==> src/rtl/audio_sample_fifo_sc.sv <==
// Single-clock audio sample FIFO with prefill gate, selectable overflow policy,
// occupancy/threshold flags and sticky error flags; unserved reads return NULL_VALUE.
module audio_sample_fifo_sc #(
    parameter int unsigned              DATA_WIDTH = 8,
    parameter int unsigned              ADDR_WIDTH = 9,
    parameter logic [DATA_WIDTH-1:0]    NULL_VALUE = DATA_WIDTH'(8'h80),
    parameter int unsigned              PREFILL    = 256,
    parameter int unsigned              AFULL_THR  = 448,
    parameter int unsigned              AEMPTY_THR = 64,
    parameter int unsigned              OVF_MODE   = 0
) (
    input  logic                  clk,
    input  logic                  rst,
    input  logic                  flush_i,
    input  logic [DATA_WIDTH-1:0] dat_i,
    input  logic                  we_i,
    input  logic                  re_i,
    output logic [DATA_WIDTH-1:0] dat_o,
    output logic                  valid_o,
    output logic                  empty_o,
    output logic                  full_o,
    output logic                  aempty_o,
    output logic                  afull_o,
    output logic [ADDR_WIDTH:0]   level_o,
    output logic                  primed_o,
    output logic                  ovf_o,
    output logic                  unf_o,
    input  logic                  clr_flags_i
);

    localparam int unsigned      DEPTH      = 1 << ADDR_WIDTH;
    localparam int unsigned      LVL_W      = ADDR_WIDTH + 1;
    localparam logic [LVL_W-1:0] LVL_DEPTH  = LVL_W'(DEPTH);
    localparam logic [LVL_W-1:0] LVL_PRE    = LVL_W'(PREFILL);
    localparam logic [LVL_W-1:0] LVL_AFULL  = LVL_W'(AFULL_THR);
    localparam logic [LVL_W-1:0] LVL_AEMPTY = LVL_W'(AEMPTY_THR);

    typedef enum logic {
        ST_FILL = 1'b0,
        ST_RUN  = 1'b1
    } state_t;

    state_t                  r_state;
    state_t                  w_state_nxt;

    logic [DATA_WIDTH-1:0]   r_mem [DEPTH];
    logic [ADDR_WIDTH-1:0]   r_wptr;
    logic [ADDR_WIDTH-1:0]   r_rptr;
    logic [LVL_W-1:0]        r_level;
    logic [DATA_WIDTH-1:0]   r_dat;
    logic                    r_valid;
    logic                    r_empty;
    logic                    r_full;
    logic                    r_aempty;
    logic                    r_afull;
    logic                    r_ovf;
    logic                    r_unf;

    logic                    w_full_now;
    logic                    w_rd_acc;
    logic                    w_underrun;
    logic                    w_wr_store;
    logic                    w_ovr;
    logic                    w_ovf_ev;
    logic                    w_lvl_inc;
    logic [LVL_W-1:0]        w_level_nxt;

    always_ff @(posedge clk) begin
        if (!rst) begin
            r_state <= ST_FILL;
        end else if (flush_i) begin
            r_state <= ST_FILL;
        end else begin
            r_state <= w_state_nxt;
        end
    end

    // Next state plus read/write acceptance; FILL gates reads until the prefill level is seen.
    always_comb begin
        w_state_nxt = r_state;
        w_rd_acc    = 1'b0;
        w_underrun  = 1'b0;
        w_wr_store  = 1'b0;
        w_ovr       = 1'b0;
        w_ovf_ev    = 1'b0;
        w_full_now  = (r_level == LVL_DEPTH);

        case (r_state)
            ST_FILL: begin
                if (r_level >= LVL_PRE) begin
                    w_state_nxt = ST_RUN;
                end
            end
            ST_RUN: begin
                if (re_i) begin
                    if (r_level != '0) begin
                        w_rd_acc = 1'b1;
                    end else begin
                        w_underrun  = 1'b1;
                        w_state_nxt = ST_FILL;
                    end
                end
            end
            default: w_state_nxt = ST_FILL;
        endcase

        if (we_i) begin
            if (!w_full_now || w_rd_acc) begin
                w_wr_store = 1'b1;
            end else begin
                w_ovf_ev = 1'b1;
                if (OVF_MODE != 0) begin
                    w_wr_store = 1'b1;
                    w_ovr      = 1'b1;
                end
            end
        end

        w_lvl_inc   = w_wr_store && !w_ovr;
        w_level_nxt = r_level + LVL_W'(w_lvl_inc) - LVL_W'(w_rd_acc);
    end

    always_ff @(posedge clk) begin
        if (rst && !flush_i && w_wr_store) begin
            r_mem[r_wptr] <= dat_i;
        end
    end

    // Pointers, occupancy, flags and the registered read port.
    always_ff @(posedge clk) begin
        if (!rst || flush_i) begin
            r_wptr   <= '0;
            r_rptr   <= '0;
            r_level  <= '0;
            r_dat    <= NULL_VALUE;
            r_valid  <= 1'b0;
            r_empty  <= 1'b1;
            r_full   <= 1'b0;
            r_aempty <= 1'b1;
            r_afull  <= 1'b0;
        end else begin
            if (w_wr_store) begin
                r_wptr <= r_wptr + ADDR_WIDTH'(1);
            end
            if (w_rd_acc || w_ovr) begin
                r_rptr <= r_rptr + ADDR_WIDTH'(1);
            end
            if (w_rd_acc) begin
                r_dat   <= r_mem[r_rptr];
                r_valid <= 1'b1;
            end else begin
                if (re_i) begin
                    r_dat <= NULL_VALUE;
                end
                r_valid <= 1'b0;
            end
            r_level  <= w_level_nxt;
            r_empty  <= (w_level_nxt == '0);
            r_full   <= (w_level_nxt == LVL_DEPTH);
            r_aempty <= (w_level_nxt <= LVL_AEMPTY);
            r_afull  <= (w_level_nxt >= LVL_AFULL);
        end
    end

    // Sticky error flags survive flush; a new event beats a simultaneous clear.
    always_ff @(posedge clk) begin
        if (!rst) begin
            r_ovf <= 1'b0;
            r_unf <= 1'b0;
        end else if (!flush_i) begin
            r_ovf <= w_ovf_ev   | (r_ovf & ~clr_flags_i);
            r_unf <= w_underrun | (r_unf & ~clr_flags_i);
        end
    end

    assign dat_o    = r_dat;
    assign valid_o  = r_valid;
    assign empty_o  = r_empty;
    assign full_o   = r_full;
    assign aempty_o = r_aempty;
    assign afull_o  = r_afull;
    assign level_o  = r_level;
    assign primed_o = (r_state == ST_RUN);
    assign ovf_o    = r_ovf;
    assign unf_o    = r_unf;

endmodule

==> config.mk <==
export PLATFORM = ihp-sg13g2
export DESIGN_NAME = audio_sample_fifo_sc
export DESIGN_NICKNAME = d
export VERILOG_FILES = /design/src/rtl/audio_sample_fifo_sc.sv
export SDC_FILE = /design/constraint.sdc
export NUM_CORES = 2
export LEC_CHECK = 0
export BUFFER_PORTS_ARGS = -buffer_cell sg13g2_buf_4
export CORE_AREA = 20 20 882 1230
export DETAILED_ROUTE_END_ITERATION = 8
export DIE_AREA = 0 0 902 1250
export GPL_TIMING_DRIVEN = 1
export SLEW_MARGIN = 10
export SYNTH_ARGS = -nofsm -noshare
export SYNTH_HDL_FRONTEND = slang
export SYNTH_SLANG_ARGS = --single-unit
==> constraint.sdc <==
create_clock -name clk -period 2.1 [get_ports clk]
set_input_delay 0 -clock clk [delete_from_list [all_inputs] [get_ports clk]]
set_output_delay 0 -clock clk [all_outputs]
set_load 0.03 [all_outputs]
==> run metrics <==
status finished, violations left; failing checks fanout limit, setup timing; Die Area 1.13 mm2; Clk pin slew, worst setup/hold paths ~0.020 ns; multi-input logic area 0.136 mm2; Arr. time, crit path 3.04 ns; deepest clock path buffer count 5; Die Width 902 um; num rows 319; Reg2Reg Depth 14; final net count approximately 19000; largest net degree at the start of global routing 17; worst skew pair latency ~0.6 ns; Largest stage delay, worst path around 0.35 ns; RSZ-0062 raised after global routing true; Min-Delay Path Depth 4; DR pass1 iterations 6; CTS root buf buf_16; crit path cell chain buf_8, buf_1, buf_8, buf_8, buf_4, buf_4, mux4_1, a221oi_1, a221oi_1, nand4_1, o21ai_1, buf_4, o21ai_1, nand3_1; IO Pins 40; Hold EP r_mem[464][7]; startpoint class of the critical path flip-flop; LEAKAGE 40800 nW; Initial Utilization 34.9%; Reg2Reg Setup Slack -0.48 ns; DRC 0; max-fanout violation count 7; Peak VDD IR 0.0126 V; total CTS buffers between 700 and 800; drt wl/cell between 40 and 50 um; # fillers 58400; CTS tree built; global-route wire length before repair 1230000 um; Setup violations, final 8; Max Freq just under 400 MHz; vias after detailed routing 125000; initial antenna violation count 59; Post-DP HPWL 692000 um; routed wl Metal3 364000 um; Pwr per Cell Area 424 mW/mm2; pre-CTS WS -1.29 ns; Hold Crit Start dat_i[7]; Worst Tran Pin Value 0.689 ns; crit-path max FO 8; worst hold path class in2reg; most frequent cell after synthesis mux2_1; Synth Register Bits 4149; final worst slack -0.477 ns; PortBufs 39; Tot Pwr ~190 mW; RR Endpoint dat_o[2]; Primary FF master, synth dfrbpq_1; top routing layer used Metal5; Antenna Nets Post-Route 0; share of cells above drive strength 1 14.6%; Max Slew Vio Count 0; area share of the largest cell type after synthesis around 56%; core area about 1.0 mm2; clock sinks 4149; vias in the first global route between 100k and 150k; total global-route track usage under 10%; Synth area leader dfrbpq_1; Worst path slowest cell o21ai_1; kind of critical path reg2reg; final period utilization 123%; Area contributors post-synth dfrbpq_1 56%, mux2_1 21%, mux4_1 11%, buf_8 3.0%, buf_4 1.4%; Die Span Y 1250 um; Initial DRC Count about 9400; final hold vios 0; Routed WL 903000 um; skew final between 0.03 and 0.04 ns; Req. time, crit path 2.57 ns; Worst setup EP type flip-flop; Slew headroom about 73%; worst hold slack between 0.2 and 0.3 ns; Top delay family on crit path compound AO/OA/AOI/OAI gates; Synth Warn # 1; CP Buf/Inv Count 7; top cells by count, synth 4191 x mux2_1, 4149 x dfrbpq_1, 1028 x mux4_1; Synth Cell Area ~0.36 mm2; Tapcells 0; Metal4 Routed Length ~57000 um; synthesized instance count 13100; max cap viols 0; vias per cell 6.49; sequential cell area about 0.2 mm2; min Tclk post-route 2.58 ns; Mean Syn Cell Area 27.8 um2; Yosys cell types ~40; Final Util 42.2%; GRT overflow 0; sequential element share of the synthesized area 56.0%; routability cong. 0.499; area grow syn2layout 20.8%; DRT Metal2 WL 481000 um; CTS H-Tree Depth 7
==> worst reg2reg max path: stages (launching register included) <==
cell and delay (ns):
dfrbpq_2 0.22, buf_8 0.11, buf_1 0.09, buf_8 0.10
buf_8 0.12, buf_4 0.17, buf_4 0.16, mux4_1 0.23
a221oi_1 0.26, a221oi_1 0.16, nand4_1 0.08, o21ai_1 0.12
buf_4 0.13, o21ai_1 0.35, nand3_1 0.15
==> per-layer routing <==
| metal | GRT usage (%) | vias to the layer above |
|---|---|---|
| Metal3 | 14.7 | 3875 |
| Metal4 | 1.07 | 78 |
| Metal2 | 25.1 | 60400 |
| Metal1 | - | 60200 |
| Metal5 | 0.00944 | - |
==> cell families after synthesis <==
logic type      share of synthesized area (%)
flops                                    56.0
compound gates                           1.70
mux                                      32.2
other cells                           0.00200
xor+xnor                                0.108
buf+inv                                  6.65
simple gates                             3.37
==> stage by stage <==
stage | cell area, um2 | instances | TNS [ns]
6_report | 438000 | 19200 | -3.15
5_1_grt | 438000 | 19200 | -4.26
4_1_cts | 437000 | 19100 | -3.83
3_5_place_dp | 401000 | 18300 | -17.26
3_3_place_gp | 401000 | 18300 | -15.91
2_1_floorplan | 393000 | 17200 | 0
==> layout by cell type (no fill, tap or decap), drive strengths merged, types with 60 or more instances in the layout <==
cell type,count
and2,60
a221oi,91
mux2,4273
nand2b,151
mux4,1028
a22oi,159
nor2,287
buf,3516
tiehi,4149
nand2,578
o21ai,216
dfrbpq,4149
a21oi,96
nand3,78
==> where the power goes <==
group          internal (mW)  switching [mW]
Sequential               107          0.0540
Clock                   50.1            25.7
Combinational          0.583            2.24
Total                    158            28.0
==> worst max path at each step <==
stage / end / slack (ns) / cells after the start
floorplan: r_mem[96][0] / 0.27 / 15
global placement: dat_o[7] / -1.22 / 14
detailed placement: dat_o[7] / -1.29 / 14
CTS: dat_o[2] / -0.49 / 16
global route: dat_o[3] / -0.60 / 14
finish: dat_o[2] / -0.48 / 14
==> state kept, by name, summed over array words and instances (netlist names), named ones only <==
signal    count
aempty_o      1
unf_o         1
afull_o       1
ovf_o         1
dat_o         8
empty_o       1
valid_o       1
r_rptr        9
level_o      10
r_wptr        9
r_mem      4096
full_o        1
primed_o      1
==> repair_timing <==
item	CTS	global route
hold buffers	29	4
pin swaps	75	53
gates resized for setup	245	89
hold endpoints to repair	1606	13
setup buffers	89	54
endpoints found under the setup margin	576	649
gates cloned	0	0
==> cell type report <==
| type | count | share of cell area (%) |
|---|---|---|
| multi-input cells | 7275 | 31.0 |
| repair buffers | 2825 | 8.19 |
| tie cells | 4149 | 6.87 |
| clock inverters | 2 | 0.00290 |
| diodes | 11 | 0.0137 |
| inverters | 40 | 0.0538 |
| flip-flops and latches | 4149 | 46.4 |
| clock buffers | 723 | 7.48 |
Power figures use the tool's default switching activity.
